This run uses the ASAP7 PDK with modified .lib files. The gates' delay, capacitance and power values were changed, so the results differ from those of the original ASAP7. The other PDK files (.lef, .gds, wire RC) are unchanged.

===== src/rtl/freq_meter_pkg.sv =====
// Shared types and defaults for the gated-window frequency meter.
package freq_meter_pkg;

  typedef enum logic [0:0] {
    ST_IDLE,
    ST_GATE
  } state_e;

  localparam int unsigned CLK_HZ          = 50_000_000;
  localparam int unsigned GATE_CYCLES_DEF = CLK_HZ;
  localparam int unsigned CNT_W_DEF       = 8;
  localparam int unsigned FILT_LEN_DEF    = 3;

endpackage


===== src/rtl/sig_sync_edge.sv =====
// SigIn synchronizer and rising-edge detector; the optional glitch filter
// is enabled with macro SIGIN_FILTER_EN.
module sig_sync_edge
  import freq_meter_pkg::*;
#(
  parameter int unsigned FILT_LEN = FILT_LEN_DEF
) (
  input  logic Clk50MHz,
  input  logic RST,
  input  logic SigIn,
  output logic rise
);

  if (FILT_LEN < 2) begin : g_filt_len_chk
    $error("FILT_LEN must be >= 2");
  end

  logic sync1_q, sync1_d;
  logic sync2_q, sync2_d;
  logic prev_q,  prev_d;
  logic level;

`ifdef SIGIN_FILTER_EN
  localparam int unsigned HW = FILT_LEN - 1;

  logic [HW-1:0] hist_q, hist_d;

  // prev_q doubles as the filter's held level: it only moves once the current
  // sample and the HW previous samples all agree.
  always_comb begin
    hist_d = (hist_q << 1) | HW'(sync2_q);
    level  = prev_q;
    if (sync2_q && (hist_q == '1)) begin
      level = 1'b1;
    end else if (!sync2_q && (hist_q == '0)) begin
      level = 1'b0;
    end
  end

  always_ff @(posedge Clk50MHz) begin
    if (RST) begin
      hist_q <= '0;
    end else begin
      hist_q <= hist_d;
    end
  end
`else
  always_comb begin
    level = sync2_q;
  end
`endif

  always_comb begin
    sync1_d = SigIn;
    sync2_d = sync1_q;
    prev_d  = level;
    rise    = level & ~prev_q;
  end

  always_ff @(posedge Clk50MHz) begin
    if (RST) begin
      sync1_q <= 1'b0;
      sync2_q <= 1'b0;
      prev_q  <= 1'b0;
    end else begin
      sync1_q <= sync1_d;
      sync2_q <= sync2_d;
      prev_q  <= prev_d;
    end
  end

endmodule


===== src/rtl/freq_meter_gate1s.sv =====
// Counts SigIn rising edges over a GATE_CYCLES window of Clk50MHz and
// publishes the saturated count. Optional input filter: SIGIN_FILTER_EN.
module freq_meter_gate1s
  import freq_meter_pkg::*;
#(
  parameter int unsigned GATE_CYCLES = GATE_CYCLES_DEF,
  parameter int unsigned CNT_W       = CNT_W_DEF,
  parameter int unsigned FILT_LEN    = FILT_LEN_DEF
) (
  input  logic             Clk50MHz,
  input  logic             RST,
  input  logic             SS,
  input  logic             SigIn,
  output logic [CNT_W-1:0] Freq8_Out,
  output logic             Ovf,
  output logic             Valid
);

  if (GATE_CYCLES < 2) begin : g_gate_chk
    $error("GATE_CYCLES must be >= 2");
  end

  localparam int unsigned GW = $clog2(GATE_CYCLES);
  localparam logic [GW-1:0] GATE_LAST = GW'(GATE_CYCLES - 1);

  state_e           state_q,   state_d;
  logic [GW-1:0]    gate_q,    gate_d;
  logic [CNT_W-1:0] edge_q,    edge_d;
  logic             ovf_acc_q, ovf_acc_d;
  logic [CNT_W-1:0] freq_q,    freq_d;
  logic             ovf_q,     ovf_d;
  logic             valid_q,   valid_d;

  logic             rise;
  logic             sat;
  logic             terminal;
  logic [CNT_W-1:0] edge_inc;
  logic             ovf_inc;

  sig_sync_edge #(
    .FILT_LEN (FILT_LEN)
  ) u_sig_sync_edge (
    .Clk50MHz (Clk50MHz),
    .RST      (RST),
    .SigIn    (SigIn),
    .rise     (rise)
  );

  // The edge counter pins at all-ones; further rises only mark overflow.
  assign sat      = &edge_q;
  assign edge_inc = edge_q + CNT_W'(rise & ~sat);
  assign ovf_inc  = ovf_acc_q | (rise & sat);
  assign terminal = (state_q == ST_GATE) && (gate_q == GATE_LAST);

  always_comb begin
    state_d   = state_q;
    gate_d    = '0;
    edge_d    = '0;
    ovf_acc_d = 1'b0;
    freq_d    = freq_q;
    ovf_d     = ovf_q;
    valid_d   = 1'b0;
    case (state_q)
      ST_IDLE: begin
        if (SS) begin
          state_d = ST_GATE;
        end
      end
      ST_GATE: begin
        // A terminal cycle completes even if SS drops on it; counters reload
        // on the same edge so back-to-back windows have no dead cycle.
        if (terminal) begin
          freq_d  = edge_inc;
          ovf_d   = ovf_inc;
          valid_d = 1'b1;
          if (!SS) begin
            state_d = ST_IDLE;
          end
        end else if (!SS) begin
          state_d = ST_IDLE;
        end else begin
          gate_d    = gate_q + GW'(1);
          edge_d    = edge_inc;
          ovf_acc_d = ovf_inc;
        end
      end
      default: begin
        state_d = ST_IDLE;
      end
    endcase
  end

  always_ff @(posedge Clk50MHz) begin
    if (RST) begin
      state_q   <= ST_IDLE;
      gate_q    <= '0;
      edge_q    <= '0;
      ovf_acc_q <= 1'b0;
      freq_q    <= '0;
      ovf_q     <= 1'b0;
      valid_q   <= 1'b0;
    end else begin
      state_q   <= state_d;
      gate_q    <= gate_d;
      edge_q    <= edge_d;
      ovf_acc_q <= ovf_acc_d;
      freq_q    <= freq_d;
      ovf_q     <= ovf_d;
      valid_q   <= valid_d;
    end
  end

  assign Freq8_Out = freq_q;
  assign Ovf       = ovf_q;
  assign Valid     = valid_q;

endmodule


===== config.mk =====
export PLATFORM = asap7
export DESIGN_NAME = freq_meter_gate1s
export DESIGN_NICKNAME = d
export VERILOG_FILES = /design/src/rtl/freq_meter_pkg.sv /design/src/rtl/sig_sync_edge.sv /design/src/rtl/freq_meter_gate1s.sv
export SDC_FILE = /design/constraint.sdc
export NUM_CORES = 1
export LEC_CHECK = 0
export BC_NLDM_LIB_FILES = /design/modified/asap7sc7p5t_AO_RVT_FF_nldm_211120.lib /design/modified/asap7sc7p5t_INVBUF_RVT_FF_nldm_220122.lib /design/modified/asap7sc7p5t_OA_RVT_FF_nldm_211120.lib /design/modified/asap7sc7p5t_SIMPLE_RVT_FF_nldm_211120.lib /design/modified/asap7sc7p5t_SEQ_RVT_FF_nldm_220123.lib
export BUFFER_PORTS_ARGS = -buffer_cell BUFx3_ASAP7_75t_R
export CAP_MARGIN = 20
export CORE_MARGIN = 1
export CORE_UTILIZATION = 45
export CORNER = BC
export DETAILED_ROUTE_END_ITERATION = 10
export SETUP_SLACK_MARGIN = 5.0
export SLEW_MARGIN = 5
export SYNTH_ARGS = -nofsm -noshare
export SYNTH_HDL_FRONTEND = slang
export SYNTH_SLANG_ARGS = --single-unit

===== constraint.sdc =====
# times in ps, capacitances in fF
create_clock -name Clk50MHz -period 370 [get_ports Clk50MHz]
set_input_delay 74 -clock Clk50MHz [delete_from_list [all_inputs] [get_ports Clk50MHz]]
set_output_delay 74 -clock Clk50MHz [all_outputs]
set_load 2 [all_outputs]

===== asap7_excerpts/config.mk =====
# Excerpt of asap7/config.mk
# The design's config.mk overrides what is set with ?=.
export DONT_USE_CELLS          = *x1p*_ASAP7* *xp*_ASAP7*
export DONT_USE_CELLS          += SDF* ICG*
export MIN_ROUTING_LAYER       ?= M2
export MIN_CLK_ROUTING_LAYER   ?= M4
export MAX_ROUTING_LAYER       ?= M7

===== asap7_excerpts/tech.lef =====
# Excerpt of asap7/lef/asap7_tech_1x_201209.lef
LAYER M1
  TYPE ROUTING ;
  DIRECTION VERTICAL ;
  PITCH 0.036 ;
  WIDTH 0.018 ;
END M1
LAYER M2
  TYPE ROUTING ;
  DIRECTION HORIZONTAL ;
  WIDTH 0.018 ;
  PITCH 0.045 0.036 ;
END M2
LAYER M3
  TYPE ROUTING ;
  DIRECTION VERTICAL ;
  PITCH 0.036 ;
  WIDTH 0.018 ;
END M3
LAYER M4
  TYPE ROUTING ;
  DIRECTION HORIZONTAL ;
  PITCH 0.048 ;
  WIDTH 0.024 ;
END M4
LAYER M5
  TYPE ROUTING ;
  DIRECTION VERTICAL ;
  PITCH 0.048 ;
  WIDTH 0.024 ;
END M5
LAYER M6
  TYPE ROUTING ;
  DIRECTION HORIZONTAL ;
  PITCH 0.064 ;
  WIDTH 0.032 ;
END M6
LAYER M7
  TYPE ROUTING ;
  DIRECTION VERTICAL ;
  PITCH 0.064 ;
  WIDTH 0.032 ;
  TYPE ROUTING ;
  DIRECTION VERTICAL ;
END M7
# Excerpt of asap7/lef/asap7sc7p5t_28_R_1x_220121a.lef
SITE asap7sc7p5t
  CLASS CORE ;
  SIZE 0.054 BY 0.270 ;
END asap7sc7p5t

===== asap7_excerpts/setRC.tcl =====
# Excerpt of asap7/setRC.tcl
# kohm/um and fF/um, for estimates until the routed wires are extracted.
set_layer_rc -layer M2 -resistance 4.62311E-02 -capacitance 1.84542E-01
set_layer_rc -layer M3 -resistance 3.63251E-02 -capacitance 1.53955E-01
set_layer_rc -layer M4 -resistance 2.03083E-02 -capacitance 1.89434E-01
set_layer_rc -layer M5 -resistance 1.93005E-02 -capacitance 1.71593E-01
set_layer_rc -layer M6 -resistance 1.18619E-02 -capacitance 1.76146E-01
set_layer_rc -layer M7 -resistance 1.25311E-02 -capacitance 1.47030E-01
set_wire_rc -signal -resistance 3.23151E-02 -capacitance 1.73323E-01
set_wire_rc -clock -resistance 5.13971E-02 -capacitance 1.44549E-01

===== asap7_excerpts/modified/cells.lib =====
/* modified .lib (not the original values) */
/* An excerpt, not the whole library; the values are the modified ones that the flow read. Cells:
   for some kinds of gate, the type with the most instances after synthesis (run 1). Some cells of
   the worst setup path after synthesis (run 1) are included. Some of that path's arcs have their
   delay table, with only the index points near the path's slews and loads. Further tables are
   examples, with their first few index points only. Units and nominal conditions, the same in each
   file, are given once. Everything else is left out. */
/* /design/modified/asap7sc7p5t_AO_RVT_FF_nldm_211120.lib (modified) */
library (asap7sc7p5t_AO_RVT_FF_nldm_211120) {
  delay_model : table_lookup;
  capacitive_load_unit (1,ff);
  leakage_power_unit : "1pW";
  time_unit : "1ps";
  voltage_unit : "1V";
  nom_voltage : 0.77;
  lu_table_template (delay_template_7x7_x1) {
    variable_1 : input_net_transition;
    variable_2 : total_output_net_capacitance;
  }
  cell (AO21x1_ASAP7_75t_R) {
    area : 0.08748;
    leakage_power () {
      value : 50.0292;
    }
    pin (Y) {
      direction : output;
      function : "(A1 * A2) + (B)";
      timing () {
        related_pin : "A1";
        timing_sense : positive_unate;
        timing_type : combinational;
        cell_rise (delay_template_7x7_x1) {
          index_1 ("5, 10, 20");
          index_2 ("0.72, 1.44");
          values ( \
            "11.3211, 13.4096", \
            "12.1272, 14.2191", \
            "13.4618, 15.592" \
          );
        }
      }
    }
    pin (A1) {
      direction : input;
      capacitance : 0.855611;
    }
    pin (A2) {
      direction : input;
      capacitance : 0.875159;
    }
    pin (B) {
      direction : input;
      capacitance : 0.875559;
    }
  }
}
/* /design/modified/asap7sc7p5t_INVBUF_RVT_FF_nldm_220122.lib (modified) */
library (asap7sc7p5t_INVBUF_RVT_FF_nldm_211120) {
  lu_table_template (delay_template_7x7_x1) {
    variable_1 : input_net_transition;
    variable_2 : total_output_net_capacitance;
  }
  cell (BUFx2_ASAP7_75t_R) {
    area : 0.0729;
    leakage_power () {
      value : 89.588;
    }
    pin (Y) {
      direction : output;
      function : "A";
    }
    pin (A) {
      direction : input;
      capacitance : 0.577042;
    }
  }
  cell (BUFx6f_ASAP7_75t_R) {
    area : 0.1458;
    pin (Y) {
      direction : output;
      function : "A";
      timing () {
        related_pin : "A";
        timing_sense : positive_unate;
        timing_type : combinational;
        cell_fall (delay_template_7x7_x1) {
          index_1 ("20, 40");
          index_2 ("5.76, 11.52");
          values ( \
            "24.9569, 28.6971", \
            "31.1742, 35.0879" \
          );
        }
      }
    }
    pin (A) {
      direction : input;
      capacitance : 1.33316;
    }
  }
  cell (INVx1_ASAP7_75t_R) {
    area : 0.04374;
    leakage_power () {
      value : 19.2436;
    }
    pin (Y) {
      direction : output;
      function : "!A";
      timing () {
        related_pin : "A";
        timing_sense : negative_unate;
        timing_type : combinational;
        cell_rise (delay_template_7x7_x1) {
          index_1 ("5, 10");
          index_2 ("0.72, 1.44, 2.88");
          values ( \
            "5.19954, 7.1766, 11.048", \
            "6.6792, 8.86013, 12.7141" \
          );
        }
      }
    }
    pin (A) {
      direction : input;
      capacitance : 0.943528;
    }
  }
}
/* /design/modified/asap7sc7p5t_OA_RVT_FF_nldm_211120.lib (modified) */
library (asap7sc7p5t_OA_RVT_FF_nldm_211120) {
  lu_table_template (delay_template_7x7_x1) {
    variable_1 : input_net_transition;
    variable_2 : total_output_net_capacitance;
  }
  cell (OAI21x1_ASAP7_75t_R) {
    area : 0.11664;
    leakage_power () {
      value : 62.2707;
    }
    pin (Y) {
      direction : output;
      function : "(!A1 * !A2) + (!B)";
      timing () {
        related_pin : "A1";
        timing_sense : negative_unate;
        timing_type : combinational;
        cell_rise (delay_template_7x7_x1) {
          index_1 ("5, 10, 20");
          index_2 ("0.72, 1.44, 2.88");
          values ( \
            "7.09041, 8.87224, 12.3197", \
            "8.49045, 10.2443, 13.7023", \
            "10.827, 12.9963, 16.7005" \
          );
        }
      }
    }
    pin (A1) {
      direction : input;
      capacitance : 1.2516;
    }
    pin (A2) {
      direction : input;
      capacitance : 1.08971;
    }
    pin (B) {
      direction : input;
      capacitance : 1.39268;
    }
  }
}
/* /design/modified/asap7sc7p5t_SIMPLE_RVT_FF_nldm_211120.lib (modified) */
library (asap7sc7p5t_SIMPLE_RVT_FF_nldm_250407) {
  lu_table_template (delay_template_7x7) {
    variable_1 : input_net_transition;
    variable_2 : total_output_net_capacitance;
  }
  power_lut_template (power_template_7x7) {
    variable_1 : input_transition_time;
    variable_2 : total_output_net_capacitance;
  }
  cell (AND3x1_ASAP7_75t_R) {
    area : 0.08748;
    cell_leakage_power : 41.9135;
    leakage_power () {
      value : 41.9135;
    }
    pin (Y) {
      direction : output;
      function : "(A * B * C)";
      internal_power () {
        related_pin : "C";
        rise_power (power_template_7x7) {
          index_1 ("5, 10, 20");
          index_2 ("0.72, 1.44");
          values ( \
            "0.543187, 0.557939", \
            "0.52717, 0.541763", \
            "0.51231, 0.521856" \
          );
        }
      }
    }
    pin (A) {
      direction : input;
      capacitance : 0.672922;
    }
    pin (B) {
      direction : input;
      capacitance : 0.63082;
    }
    pin (C) {
      direction : input;
      capacitance : 0.66478;
    }
  }
  cell (AND3x2_ASAP7_75t_R) {
    area : 0.10206;
    pin (Y) {
      direction : output;
      function : "(A * B * C)";
      timing () {
        related_pin : "C";
        timing_sense : positive_unate;
        timing_type : combinational;
        cell_rise (delay_template_7x7) {
          index_1 ("10, 20, 40");
          index_2 ("1.44, 2.88, 5.76");
          values ( \
            "24.3588, 27.6668, 33.1605", \
            "25.8025, 29.1122, 34.5965", \
            "28.0764, 31.45, 37.0307" \
          );
        }
      }
    }
    pin (A) {
      direction : input;
      capacitance : 0.67375;
    }
    pin (B) {
      direction : input;
      capacitance : 0.630705;
    }
    pin (C) {
      direction : input;
      capacitance : 0.664884;
    }
  }
  cell (NAND2x1_ASAP7_75t_R) {
    area : 0.08748;
    cell_leakage_power : 46.7346;
    leakage_power () {
      value : 46.7346;
    }
    pin (Y) {
      direction : output;
      function : "(!A) + (!B)";
      timing () {
        related_pin : "B";
        timing_sense : negative_unate;
        timing_type : combinational;
        cell_rise (delay_template_7x7) {
          index_1 ("10, 20, 40, 80");
          index_2 ("0.72, 1.44, 2.88");
          values ( \
            "10.6133, 13.4863, 18.8907", \
            "13.6628, 17.4624, 23.4801", \
            "18.1284, 23.1064, 31.0065", \
            "24.8195, 31.3741, 41.7305" \
          );
        }
      }
      internal_power () {
        related_pin : "B";
        rise_power (power_template_7x7) {
          index_1 ("5, 10, 20");
          index_2 ("0.72, 1.44, 2.88");
          values ( \
            "0.243452, 0.266172, 0.28696", \
            "0.222043, 0.241755, 0.264682", \
            "0.214474, 0.226266, 0.242087" \
          );
        }
      }
    }
    pin (A) {
      direction : input;
      capacitance : 1.32715;
    }
    pin (B) {
      direction : input;
      capacitance : 1.32908;
    }
  }
  cell (NOR2x1_ASAP7_75t_R) {
    area : 0.08748;
    cell_leakage_power : 27.9825;
    leakage_power () {
      value : 27.9825;
    }
    pin (Y) {
      direction : output;
      function : "(!A * !B)";
      timing () {
        related_pin : "A";
        timing_sense : negative_unate;
        timing_type : combinational;
        cell_rise (delay_template_7x7) {
          index_1 ("5, 10, 20");
          index_2 ("0.72, 1.44");
          values ( \
            "8.92376, 11.4083", \
            "10.5267, 13.0905", \
            "12.5917, 15.6485" \
          );
        }
      }
    }
    pin (A) {
      direction : input;
      capacitance : 1.3618;
    }
    pin (B) {
      direction : input;
      capacitance : 1.38024;
    }
  }
  cell (OR3x1_ASAP7_75t_R) {
    area : 0.08748;
    cell_leakage_power : 38.5876;
    leakage_power () {
      value : 38.5876;
    }
    pin (Y) {
      direction : output;
      function : "(A) + (B) + (C)";
    }
    pin (A) {
      direction : input;
      capacitance : 0.705991;
    }
    pin (B) {
      direction : input;
      capacitance : 0.662242;
    }
    pin (C) {
      direction : input;
      capacitance : 0.697969;
    }
  }
  cell (OR5x2_ASAP7_75t_R) {
    area : 0.13122;
    pin (Y) {
      direction : output;
      function : "(A) + (B) + (C) + (D) + (E)";
      timing () {
        related_pin : "A";
        timing_sense : positive_unate;
        timing_type : combinational;
        cell_fall (delay_template_7x7) {
          index_1 ("20, 40, 80");
          index_2 ("2.88, 5.76, 11.52");
          values ( \
            "60.3434, 69.1694, 83.3964", \
            "68.6626, 77.4662, 91.7213", \
            "82.6131, 91.5088, 105.987" \
          );
        }
      }
    }
    pin (A) {
      direction : input;
      capacitance : 0.612644;
    }
    pin (B) {
      direction : input;
      capacitance : 0.564346;
    }
    pin (C) {
      direction : input;
      capacitance : 0.562198;
    }
    pin (D) {
      direction : input;
      capacitance : 0.562064;
    }
    pin (E) {
      direction : input;
      capacitance : 0.607395;
    }
  }
  cell (XOR2x2_ASAP7_75t_R) {
    area : 0.16038;
    cell_leakage_power : 164.029;
    leakage_power () {
      value : 164.029;
    }
    pin (Y) {
      direction : output;
      function : "(A * !B) + (!A * B)";
      timing () {
        related_pin : "A";
        timing_sense : non_unate;
        timing_type : combinational;
        cell_rise (delay_template_7x7) {
          index_1 ("5, 10");
          index_2 ("1.44, 2.88, 5.76");
          values ( \
            "19.9503, 22.183, 25.9839", \
            "21.2175, 23.4539, 27.254" \
          );
        }
      }
    }
    pin (A) {
      direction : input;
      capacitance : 0.955993;
    }
    pin (B) {
      direction : input;
      capacitance : 1.03847;
    }
  }
}
/* /design/modified/asap7sc7p5t_SEQ_RVT_FF_nldm_220123.lib (modified) */
library (asap7sc7p5t_SEQ_RVT_FF_nldm_220123) {
  lu_table_template (delay_template_7x7) {
    variable_1 : input_net_transition;
    variable_2 : total_output_net_capacitance;
  }
  power_lut_template (passive_power_template_7x1) {
    variable_1 : input_transition_time;
  }
  cell (DFFHQNx1_ASAP7_75t_R) {
    area : 0.2916;
    leakage_power () {
      value : 76.856;
    }
    pin (QN) {
      direction : output;
      function : "IQN";
      timing () {
        related_pin : "CLK";
        timing_sense : non_unate;
        timing_type : rising_edge;
        cell_fall (delay_template_7x7) {
          index_1 ("5, 10");
          index_2 ("2.88, 5.76");
          values ( \
            "44.4751, 53.9553", \
            "46.1117, 55.5908" \
          );
        }
      }
    }
    pin (CLK) {
      direction : input;
      capacitance : 0.709934;
      internal_power () {
        when : "(!D * !QN)";
        fall_power (passive_power_template_7x1) {
          index_1 ("5, 10");
          values ( \
            "0.737237, 0.731286" \
          );
        }
      }
    }
    pin (D) {
      direction : input;
      capacitance : 0.845036;
    }
    ff (IQN,IQNN) {
      clocked_on : "CLK";
      next_state : "!D";
    }
  }
}

The following results are with the modified .lib, not the original.
Use of the excerpt's cells after synthesis (run 1)
{ "synth_cells_by_type": {"columns": ["cell_type", "count", "area_um2"], "rows": [
  ["DFFHQNx1", 49, 14.288],
  ["NAND2x1", 28, 2.449],
  ["AND3x1", 23, 2.012],
  ["INVx1", 21, 0.919],
  ["OR3x1", 11, 0.962],
  ["NOR2x1", 10, 0.875],
  ["OAI21x1", 8, 0.933],
  ["BUFx2", 6, 0.437],
  ["AO21x1", 4, 0.350],
  ["XOR2x2", 3, 0.481],
  ["AND3x2", 2, 0.204],
  ["BUFx6f", 1, 0.146],
  ["OR5x2", 1, 0.131],
  ["other types (17)", 70, 7.305],
  ["total", 237, 31.493]
]} }

Worst setup path after synthesis (run 1), arc by arc
No wires, ideal clock.
{ "synth_launch": {"path_type": "register to register", "launch_clk_at_ps": 0.0} }
{ "synth_arcs": {"columns": ["cell_type", "pins", "edges", "in_slew_ps", "load_cap_fF", "arc_delay_ps", "t_out_ps"], "rows": [
  ["DFFHQNx1", "CLK->QN", "rise->fall", 0.0, 4.08, 46.8, 46.8],
  ["OR5x2", "A->Y", "fall->fall", 32.5, 5.14, 72.5, 119.3],
  ["OR5x1", "C->Y", "fall->fall", 37.0, 1.33, 58.5, 177.8],
  ["BUFx6f", "A->Y", "fall->fall", 23.2, 7.15, 26.9, 204.6],
  ["OR4x2", "C->Y", "fall->fall", 13.7, 5.28, 62.1, 266.7],
  ["NAND2x1", "B->Y", "fall->rise", 34.0, 0.66, 16.4, 283.2],
  ["AND3x2", "C->Y", "rise->rise", 19.3, 0.85, 24.3, 307.5]
]} }
{ "synth_path_end": {"arrival_time_ps": 307.5, "required_time_ps": 353.5, "slack_ps": 46.0} }

The following results are with the modified .lib, not the original.
==> results of run 1 <==
how the worst min path moves through the flow:
stage | startpoint | endpoint | slack, ps | depth (start not counted)
3_3_place_gp | u_sig_sync_edge.sync1_q | u_sig_sync_edge.level | 42 | 1
6_report | SigIn | u_sig_sync_edge.sync1_q | 23 | 2
5_1_grt | SigIn | u_sig_sync_edge.sync1_q | 19 | 2
3_5_place_dp | u_sig_sync_edge.sync1_q | u_sig_sync_edge.level | 42 | 1
4_1_cts | SigIn | u_sig_sync_edge.sync1_q | 22 | 2
2_1_floorplan | u_sig_sync_edge.sync1_q | u_sig_sync_edge.level | 40 | 1
registers in the layout, summed over array words and instances, names as in the netlist:
signal,cells
Freq8_Out,8
Ovf,1
Valid,1
edge_q,8
gate_q,26
ovf_acc_q,1
state_q,1
u_sig_sync_edge.level,1
u_sig_sync_edge.prev_q,1
u_sig_sync_edge.sync1_q,1
area by class of cell:
type | count | area, um^2 | area share
multi-input cells | 156 | 15.3 | 0.438
well taps | 60 | 1.75 | 0.0500
repair buffers | 23 | 2.01 | 0.0575
inverters | 21 | 0.919 | 0.0262
flip-flops and latches | 49 | 14.3 | 0.408
clock buffers | 8 | 0.714 | 0.0204
layer usage:
layer	vias to the layer above	track usage	share of wire
M1	850	-	-
M2	1069	0.136	0.45
M3	58	0.118	0.48
M4	15	0.0138	0.038
M5	0	0.0182	0.022
M6	0	0	0
M7	-	0	0
cell usage in the layout (no fill, tap or decap), drive strengths merged:
cell type and n:
OR2 9, AO32 1, XNOR2 2, AND2 16, OAI21 8, XOR2 3
NOR2 10, INV 21, AND4 2, NAND2 28, OR5 10, OR3 14
AND5 2, OA21 1, AO21 4, OR4 11, AND3 25, OA211 7
AOI21 3, BUF 31, DFFHQN 49
report_power, final:
part           switching (uW)  internal [uW]
Sequential              0.774            203
Combinational            4.20           2.75
Clock                    75.0           34.9
per-stage QoR:
| step | hold slack, ps | area (um^2) | setup WS, ps |
|---|---|---|---|
| 3_3_place_gp | 41.8 | 34.3 | 30.1 |
| 3_5_place_dp | 41.9 | 34.3 | 23.5 |
| 2_1_floorplan | 40.0 | 31.5 | 46.0 |
| 5_1_grt | 18.9 | 35.0 | 15.8 |
| 4_1_cts | 22.1 | 35.0 | 23.6 |
| 6_report | 23.3 | 35.0 | 24.6 |
critical path, cell delays in order, from the launching register on:
cell      delay [ps]
DFFHQNx1          51
OR5x2             78
OR5x1             61
OR5x1             85
BUFx3             38
AND3x1            16
AO21x1            15
logic make-up (layout without fill, tap and decap cells):
| kind of cell | count (synthesis) | in the layout | synth area share |
|---|---|---|---|
| and+or+nand+nor | 127 | 127 | 0.377 |
| DFF | 49 | 49 | 0.454 |
| buffers and inverters | 32 | 52 | 0.0593 |
| AOI/OAI and AO/OA | 24 | 24 | 0.0847 |
| xor gates and xnor gates | 5 | 5 | 0.0255 |
==> impl_metrics.env, run 1 <==
export IMPL_clock_sinks=49
export IMPL_timing_final_crit_share=0.934
export IMPL_dr_wl_m3_um=239
export IMPL_syn_area_um2=31.5
export IMPL_place_congestion=0.504
export IMPL_slew_viol_final=0
export IMPL_diodes=0
export IMPL_hold_class="primary input to flip-flop"
export IMPL_io_pins=14
export IMPL_stdcell_count=317
export IMPL_crit_type="flip-flop to flip-flop"
export IMPL_ys_ff_latch=49
export IMPL_ir_worst_vdd_mv=2.18
export IMPL_drive_gt1_frac=0.304
export IMPL_dp_hpwl_um=358
export IMPL_post_route_drc_count=0
export IMPL_powerDensity_mw_per_mm2=9150
export IMPL_grt_max_degree=36
export IMPL_p_leak_uw=0.0145
export IMPL_r2r_slack_ps=25
export IMPL_yosys_top_cells_area="DFFHQNx1 (45%), NAND2x1 (7.8%), AND3x1 (6.4%)"
export IMPL_synth_common_cells="DFFHQNx1 (49), NAND2x1 (28), AND3x1 (23)"
export IMPL_avgViaCountPerCell=6.28
export IMPL_overflow=0
export IMPL_worstSetupEndpoint="Freq8_Out[5]"
export IMPL_yosysTopAreaCellShare=0.454
export IMPL_yosysMostFrequentCell="DFFHQNx1"
export IMPL_r2r_start="gate_q[4]"
export IMPL_rsz0062_at_grt="no"
export IMPL_io_buffer_count=13
export IMPL_setup_violations=0
export IMPL_routedWlPerCell_um=1.56
export IMPL_syn_inst=237
export IMPL_cts_tree="built"
export IMPL_synth_area_leader_cell="DFFHQNx1"
export IMPL_first_pass_iters=3
export IMPL_route_vias_total=1992
export IMPL_nFillCells=388
export IMPL_grt_usage=0.0591
export IMPL_fin_setup_tns_ps=0
export IMPL_cts_buffers=5
export IMPL_dp_cells=309
export IMPL_core_um2=67.4
export IMPL_crit_fanout=7
export IMPL_grt_pass1_vias=1983
export IMPL_synth_flop_cell="DFFHQNx1"
export IMPL_min_period_ps=345
export IMPL_ant_nets=0
export IMPL_drtIter0Drc=46
export IMPL_drv_cap=0
export IMPL_post_cts_setup_buffers=0
export IMPL_root_buffer="BUFx2"
export IMPL_die_w_um=10.4
export IMPL_status="completed"
export IMPL_htreeDepth=2
export IMPL_crit_arrival_ps=408
export IMPL_ys_async_sr_fraction=0
export IMPL_hold_violations=0
export IMPL_cts_resized_gates=0
export IMPL_wl_m4_um=19
export IMPL_dieArea_um2=107
export IMPL_routed_wirelength_um=494
export IMPL_worstSetupEndpointType="flip-flop"
export IMPL_fin_skew_ps=6.91
export IMPL_synth_fp_nets=241
export IMPL_die_y_um=10.4
export IMPL_worstMarginPinSlew_ps=103
export IMPL_nNetsFinal=260
export IMPL_clock_fmax_ghz=2.90
export IMPL_path_clk_slew_ps=50
export IMPL_startpoint="gate_q[4]"
export IMPL_start_kind="flip-flop"
export IMPL_num_rows=30
export IMPL_total_power_uw=320
export IMPL_postCtsHoldBufs=0
export IMPL_area_growth_pct=11.2
export IMPL_clock_latency_ps=63
export IMPL_start_util=0.468
export IMPL_final_util=0.520
export IMPL_relSlewSlack=0.678
export IMPL_yosys_warnings=1
export IMPL_grt_pass1_wl_um=849
export IMPL_wl_m2_um=223
export IMPL_rr_worst_depth=6
export IMPL_syn_area_per_cell_um2=0.133
export IMPL_seq_area_frac_synth=0.454
export IMPL_cp_required_ps=432
export IMPL_timing_rr_end="Freq8_Out[5]"
export IMPL_ys_types=30
export IMPL_clk_path_buf_depth=2
Note: power is estimated with default switching activity, not from simulation.
==> run 2: changes to the inputs <==
--- a/config.mk
+++ b/config.mk
@@ -6,12 +6,13 @@
 export NUM_CORES = 1
 export LEC_CHECK = 0
 export BC_NLDM_LIB_FILES = /design/modified/asap7sc7p5t_AO_RVT_FF_nldm_211120.lib /design/modified/asap7sc7p5t_INVBUF_RVT_FF_nldm_220122.lib /design/modified/asap7sc7p5t_OA_RVT_FF_nldm_211120.lib /design/modified/asap7sc7p5t_SIMPLE_RVT_FF_nldm_211120.lib /design/modified/asap7sc7p5t_SEQ_RVT_FF_nldm_220123.lib
-export BUFFER_PORTS_ARGS = -buffer_cell BUFx3_ASAP7_75t_R
 export CAP_MARGIN = 20
 export CORE_MARGIN = 1
 export CORE_UTILIZATION = 45
 export CORNER = BC
 export DETAILED_ROUTE_END_ITERATION = 10
+export DONT_BUFFER_PORTS = 1
+export HOLD_SLACK_MARGIN = 15.0
 export SETUP_SLACK_MARGIN = 5.0
 export SLEW_MARGIN = 5
 export SYNTH_ARGS = -nofsm -noshare
The following results are with the modified .lib, not the original.
==> run 2 against run 1 <==
Sequential share of layout area grew 1.1 points. Power grew 0.10%. Critical path type unchanged. Register-to-register slack lost 4 ps. Count of clock-buffer cells in the layout is the same. Combinational power shrank 6.2%. Critical endpoint is now Freq8_Out[0]. Cell count shrank 3.2%. Highest routed layer unchanged.
==> impl_metrics.env, run 2 (synthesis results as in run 1) <==
export IMPL_overflow=0
export IMPL_cp_cell_sequence="OR5x2, BUFx3, OR3x2, OR5x1, OR3x1, AOI21x1"
export IMPL_postCtsHoldBufs=3
export IMPL_die_w_um=10.4
export IMPL_clock_latency_ps=62
export IMPL_layout_common_cells="DFFHQNx1 (49), NAND2x1 (28), AND3x1 (23)"
export IMPL_first_pass_iters=2
export IMPL_crit_type="flip-flop to flip-flop"
export IMPL_ir_worst_vdd_mv=1.78
export IMPL_grt_max_degree=36
export IMPL_htreeDepth=2
export IMPL_io_pins=14
export IMPL_die_y_um=10.4
export IMPL_drive_gt1_frac=0.275
export IMPL_fin_setup_tns_ps=0
export IMPL_largest_register_ff_count=26
export IMPL_cpMaxStageDelayCell="OR5x1"
export IMPL_rr_worst_depth=6
export IMPL_status="completed"
export IMPL_relSlewSlack=0.675
export IMPL_dieArea_um2=107
export IMPL_powerDensity_mw_per_mm2=9400
export IMPL_place_congestion=0.495
export IMPL_worstSetupEndpointType="flip-flop"
export IMPL_route_vias_total=1999
export IMPL_core_um2=67.4
export IMPL_drv_cap=0
export IMPL_crit_family="simple AND/OR/NAND/NOR gates"
export IMPL_path_buf_inv=1
export IMPL_stdcell_count=307
export IMPL_min_delay_start="SigIn"
export IMPL_mostFrequentLayoutCell="DFFHQNx1"
export IMPL_dp_hpwl_um=350
export IMPL_grt_pass1_wl_um=835
export IMPL_dp_cells=296
export IMPL_timing_rr_end="Freq8_Out[0]"
export IMPL_nNetsFinal=250
export IMPL_hold_depth=2
export IMPL_worstMarginPinSlew_ps=104
export IMPL_area_growth_pct=8.29
export IMPL_crit_arrival_ps=399
export IMPL_regMostFlops="gate_q"
export IMPL_cp_required_ps=419
export IMPL_grt_usage=0.0580
export IMPL_rsz0062_at_grt="no"
export IMPL_start_util=0.468
export IMPL_min_period_ps=350
export IMPL_p_leak_uw=0.0133
export IMPL_timing_final_crit_share=0.945
export IMPL_cpPeakStageDelay_ps=79
export IMPL_slew_viol_final=0
export IMPL_path_clk_slew_ps=52
export IMPL_fin_skew_ps=6.26
export IMPL_hold_path_endpoint="u_sig_sync_edge.sync1_q"
export IMPL_r2r_slack_ps=20
export IMPL_start_kind="flip-flop"
export IMPL_routed_wirelength_um=486
export IMPL_drtIter0Drc=54
export IMPL_ant_nets=0
export IMPL_routedWlPerCell_um=1.58
export IMPL_setup_violations=0
export IMPL_root_buffer="BUFx2"
export IMPL_cts_resized_gates=0
export IMPL_diodes=0
export IMPL_grt_pass1_vias=1886
export IMPL_num_rows=30
export IMPL_post_cts_setup_buffers=0
export IMPL_post_route_drc_count=0
export IMPL_clk_path_buf_depth=2
export IMPL_clock_fmax_ghz=2.86
export IMPL_crit_fanout=6
export IMPL_cts_tree="built"
export IMPL_hold_violations=0
export IMPL_io_buffer_count=0
export IMPL_clock_sinks=49
export IMPL_avgViaCountPerCell=6.51
export IMPL_cts_buffers=5
export IMPL_hold_class="primary input to flip-flop"
export IMPL_r2r_start="gate_q[3]"
run 2: power breakdown:
group / total, uW / internal [uW] / leakage (uW) / switching (uW)
combinational: 6.53 / 2.55 / 0.00869 / 3.96
sequential: 204 / 203 / 0.00412 / 0.791
clock: 111 / 34.9 / 0.000526 / 75.6
total: 321 / 240 / 0.0133 / 80.3
run 2: worst max-delay path by stage:
stage | start | endpoint | cells after the start
2_1_floorplan | gate_q[0] | gate_q[20] | 6
3_3_place_gp | gate_q[3] | gate_q[17] | 6
3_5_place_dp | gate_q[3] | gate_q[21] | 6
4_1_cts | gate_q[3] | Freq8_Out[0] | 6
5_1_grt | gate_q[3] | Freq8_Out[0] | 6
6_report | gate_q[3] | Freq8_Out[0] | 6
run 2: per-layer routing:
layer	track usage	vias up	wire (um)
M1	-	830	-
M2	0.137	1104	222
M3	0.113	52	230
M4	0.0175	13	23
M5	0.0135	0	10
M6	0	0	0
M7	0	-	0
run 2: layout make-up:
class / instances / area (um^2)
Multi-Input combinational cell: 156 / 15.3
Inverter: 21 / 0.919
Timing Repair Buffer: 13 / 1.09
Sequential cell: 49 / 14.3
Clock buffer: 8 / 0.714
Fill cell: 365 / 33.3
Tap cell: 60 / 1.75
run 2: per-stage QoR:
stage	utilization	power (uW)	instance area, um^2	worst slack (ps)	hold slack [ps]
floorplan	-	216	31.5	46.0	40.0
global placement	0.492	215	33.2	29.6	41.4
detailed placement	0.492	215	33.2	28.9	42.2
CTS	0.506	323	34.1	21.5	23.4
global route	0.506	329	34.1	11.2	20.3
finish	0.506	321	34.1	20.4	24.9
==> run 3: changes to the inputs <==
--- a/config.mk
+++ b/config.mk
@@ -12,7 +12,7 @@
 export CORNER = BC
 export DETAILED_ROUTE_END_ITERATION = 10
 export DONT_BUFFER_PORTS = 1
-export HOLD_SLACK_MARGIN = 15.0
+export HOLD_SLACK_MARGIN = 2.0
 export SETUP_SLACK_MARGIN = 5.0
 export SLEW_MARGIN = 5
 export SYNTH_ARGS = -nofsm -noshare
==> constraint.sdc (replaced) <==
# times in ps, capacitances in fF
create_clock -name Clk50MHz -period 361 [get_ports Clk50MHz]
set_input_delay 90.25 -clock Clk50MHz [delete_from_list [all_inputs] [get_ports Clk50MHz]]
set_output_delay 90.25 -clock Clk50MHz [all_outputs]
set_load 2 [all_outputs]
The following results are with the modified .lib, not the original.
==> run 3 against run 2 <==
Clock skew increased by 0.23 ps. Non-clock buffer count is 4 lower. Register-to-register slack worse by 2 ps. Fmax is 2.1% higher. Cell count fell by 1.3%. Hold slack worse by 12 ps. Combinational power shrank 17%. Largest cell class unchanged.
==> impl_metrics.env, run 3 (synthesis results as in run 1) <==
export IMPL_status="completed"
export IMPL_routedWlPerCell_um=1.56
export IMPL_min_period_ps=342
export IMPL_grt_pass1_vias=1835
export IMPL_fin_hold_ws_ps=12.8
export IMPL_layout_common_cells="DFFHQNx1 (49), NAND2x1 (28), AND3x1 (23)"
export IMPL_worstSetupEndpointType="flip-flop"
export IMPL_crit_fanout=8
export IMPL_clock_latency_ps=64
export IMPL_drv_cap=0
export IMPL_die_y_um=10.4
export IMPL_cp_depth=6
export IMPL_area_growth_pct=7.31
export IMPL_nNetsFinal=246
export IMPL_p_leak_uw=0.0130
export IMPL_grt_pass1_wl_um=805
export IMPL_crit_family="simple AND/OR/NAND/NOR gates"
export IMPL_htreeDepth=2
export IMPL_r2r_start="gate_q[3]"
export IMPL_root_buffer="BUFx2"
export IMPL_clock_sinks=49
export IMPL_worstMarginPinSlew_ps=108
export IMPL_dr_wl_m3_um=229
export IMPL_io_buffer_count=0
export IMPL_path_buf_inv=1
export IMPL_setup_violations=0
export IMPL_ant_nets=0
export IMPL_cp_required_ps=413
export IMPL_powerDensity_mw_per_mm2=9740
export IMPL_rsz0062_at_grt="no"
export IMPL_fin_skew_ps=6.49
export IMPL_timing_final_crit_share=0.949
export IMPL_core_um2=67.4
export IMPL_drive_gt1_frac=0.272
export IMPL_nFillCells=364
export IMPL_crit_arrival_ps=394
export IMPL_mostFrequentLayoutCell="DFFHQNx1"
export IMPL_route_vias_total=1944
export IMPL_cts_tree="built"
export IMPL_wl_m2_um=211
export IMPL_cp_cell_sequence="OR5x2, OR5x1, OR5x2, BUFx3, NOR2x1, AO32x1"
export IMPL_hold_depth=1
export IMPL_p_switching_uw=86.5
export IMPL_start_util=0.468
export IMPL_die_w_um=10.4
export IMPL_hold_class="primary input to flip-flop"
export IMPL_grt_usage=0.0564
export IMPL_cts_buffers=5
export IMPL_relSlewSlack=0.663
export IMPL_r2r_slack_ps=19
export IMPL_sequentialPowerShare=0.636
export IMPL_overflow=0
export IMPL_cpMaxStageDelayCell="OR5x2"
export IMPL_p_clk_frac=0.348
export IMPL_clk_path_buf_depth=2
export IMPL_diodes=0
export IMPL_slew_viol_final=0
export IMPL_io_pins=14
export IMPL_path_clk_slew_ps=55
export IMPL_hold_violations=0
export IMPL_routed_wirelength_um=472
export IMPL_wl_m4_um=22
export IMPL_dieArea_um2=107
export IMPL_post_route_drc_count=0
export IMPL_fin_setup_tns_ps=0
export IMPL_clock_fmax_ghz=2.92
export IMPL_ir_worst_vdd_mv=2.46
export IMPL_place_congestion=0.486
export IMPL_grt_max_degree=36
export IMPL_p_sw_frac=0.263
export IMPL_timing_critical_path_mode_cell="OR5x2"
export IMPL_timing_rr_end="Freq8_Out[1]"
export IMPL_crit_type="flip-flop to flip-flop"
export IMPL_rr_worst_depth=6
export IMPL_avgViaCountPerCell=6.42
export IMPL_first_pass_iters=4
export IMPL_combPwrFrac=0.016
export IMPL_cpPeakStageDelay_ps=82
export IMPL_num_rows=30
export IMPL_dp_hpwl_um=347
export IMPL_regMostFlops="gate_q"
export IMPL_p_int_uw=243
export IMPL_startpoint="gate_q[3]"
export IMPL_drtIter0Drc=44
export IMPL_largest_register_ff_count=26
export IMPL_worstSetupEndpoint="Freq8_Out[1]"
export IMPL_postCtsHoldBufs=0
export IMPL_start_kind="flip-flop"
==> run 3: how the worst min path moves through the flow <==
stage / start / endpoint / slack, ps
floorplan: u_sig_sync_edge.sync1_q / u_sig_sync_edge.level / 40
global placement: u_sig_sync_edge.sync1_q / u_sig_sync_edge.level / 41
detailed placement: u_sig_sync_edge.sync1_q / u_sig_sync_edge.level / 40
CTS: RST / Freq8_Out[0] / 11
global route: RST / Freq8_Out[0] / 8
finish: RST / Freq8_Out[0] / 13
==> run 3: stage by stage <==
step / util / setup slack, ps / total power, uW / cell area [um^2] / cells
2_1_floorplan: - / 37.0 / 221 / 31.5 / 237
3_3_place_gp: 0.491 / 19.6 / 220 / 33.1 / 295
3_5_place_dp: 0.491 / 16.9 / 220 / 33.1 / 295
4_1_cts: 0.501 / 9.76 / 331 / 33.8 / 303
5_1_grt: 0.502 / 10.3 / 339 / 33.8 / 303
6_report: 0.502 / 18.5 / 329 / 33.8 / 303
==> run 3: what timing repair did <==
action,in CTS,in global routing
endpoints found under the setup margin,0,3
resized for setup,0,2
setup buffers,0,0
==> run 3: final cells by class <==
| cell class | count | area, um^2 | share of cell area |
|---|---|---|---|
| multi-input cells | 156 | 15.4 | 0.455 |
| flip-flops and latches | 49 | 14.3 | 0.423 |
| well taps | 60 | 1.75 | 0.0518 |
| inverters | 21 | 0.919 | 0.0272 |
| repair buffers | 9 | 0.787 | 0.0233 |
| clock buffers | 7 | 0.598 | 0.0177 |
| clock inverters | 1 | 0.0875 | 0.00259 |
==> run 3: metal layers <==
metal  part of all wire  global-route usage  vias up
M1                    -                   -      822
M2                 0.45               0.127     1054
M3                 0.49               0.110       54
M4                0.047              0.0182       14
M5                0.017              0.0190        0
M6                    0                   0        0
M7                    0                   0        -
==> run 3: worst register-to-register path, stage by stage, from the launching register on <==
cell      delay (ps)
DFFHQNx1          54
OR5x2             73
OR5x1             60
OR5x2             82
BUFx3             34
NOR2x1            11
AO32x1            17
==> run 3: power by group through the flow <==
| stage | Sequential [uW] | Clock (uW) | Combinational [uW] |
|---|---|---|---|
| 3_3_place_gp | 215 | 0 | 5.46 |
| 4_1_cts | 209 | 117 | 5.47 |
| 2_1_floorplan | 215 | 0 | 5.86 |
| 3_5_place_dp | 215 | 0 | 5.45 |
| 5_1_grt | 210 | 123 | 5.70 |
| 6_report | 209 | 115 | 5.41 |
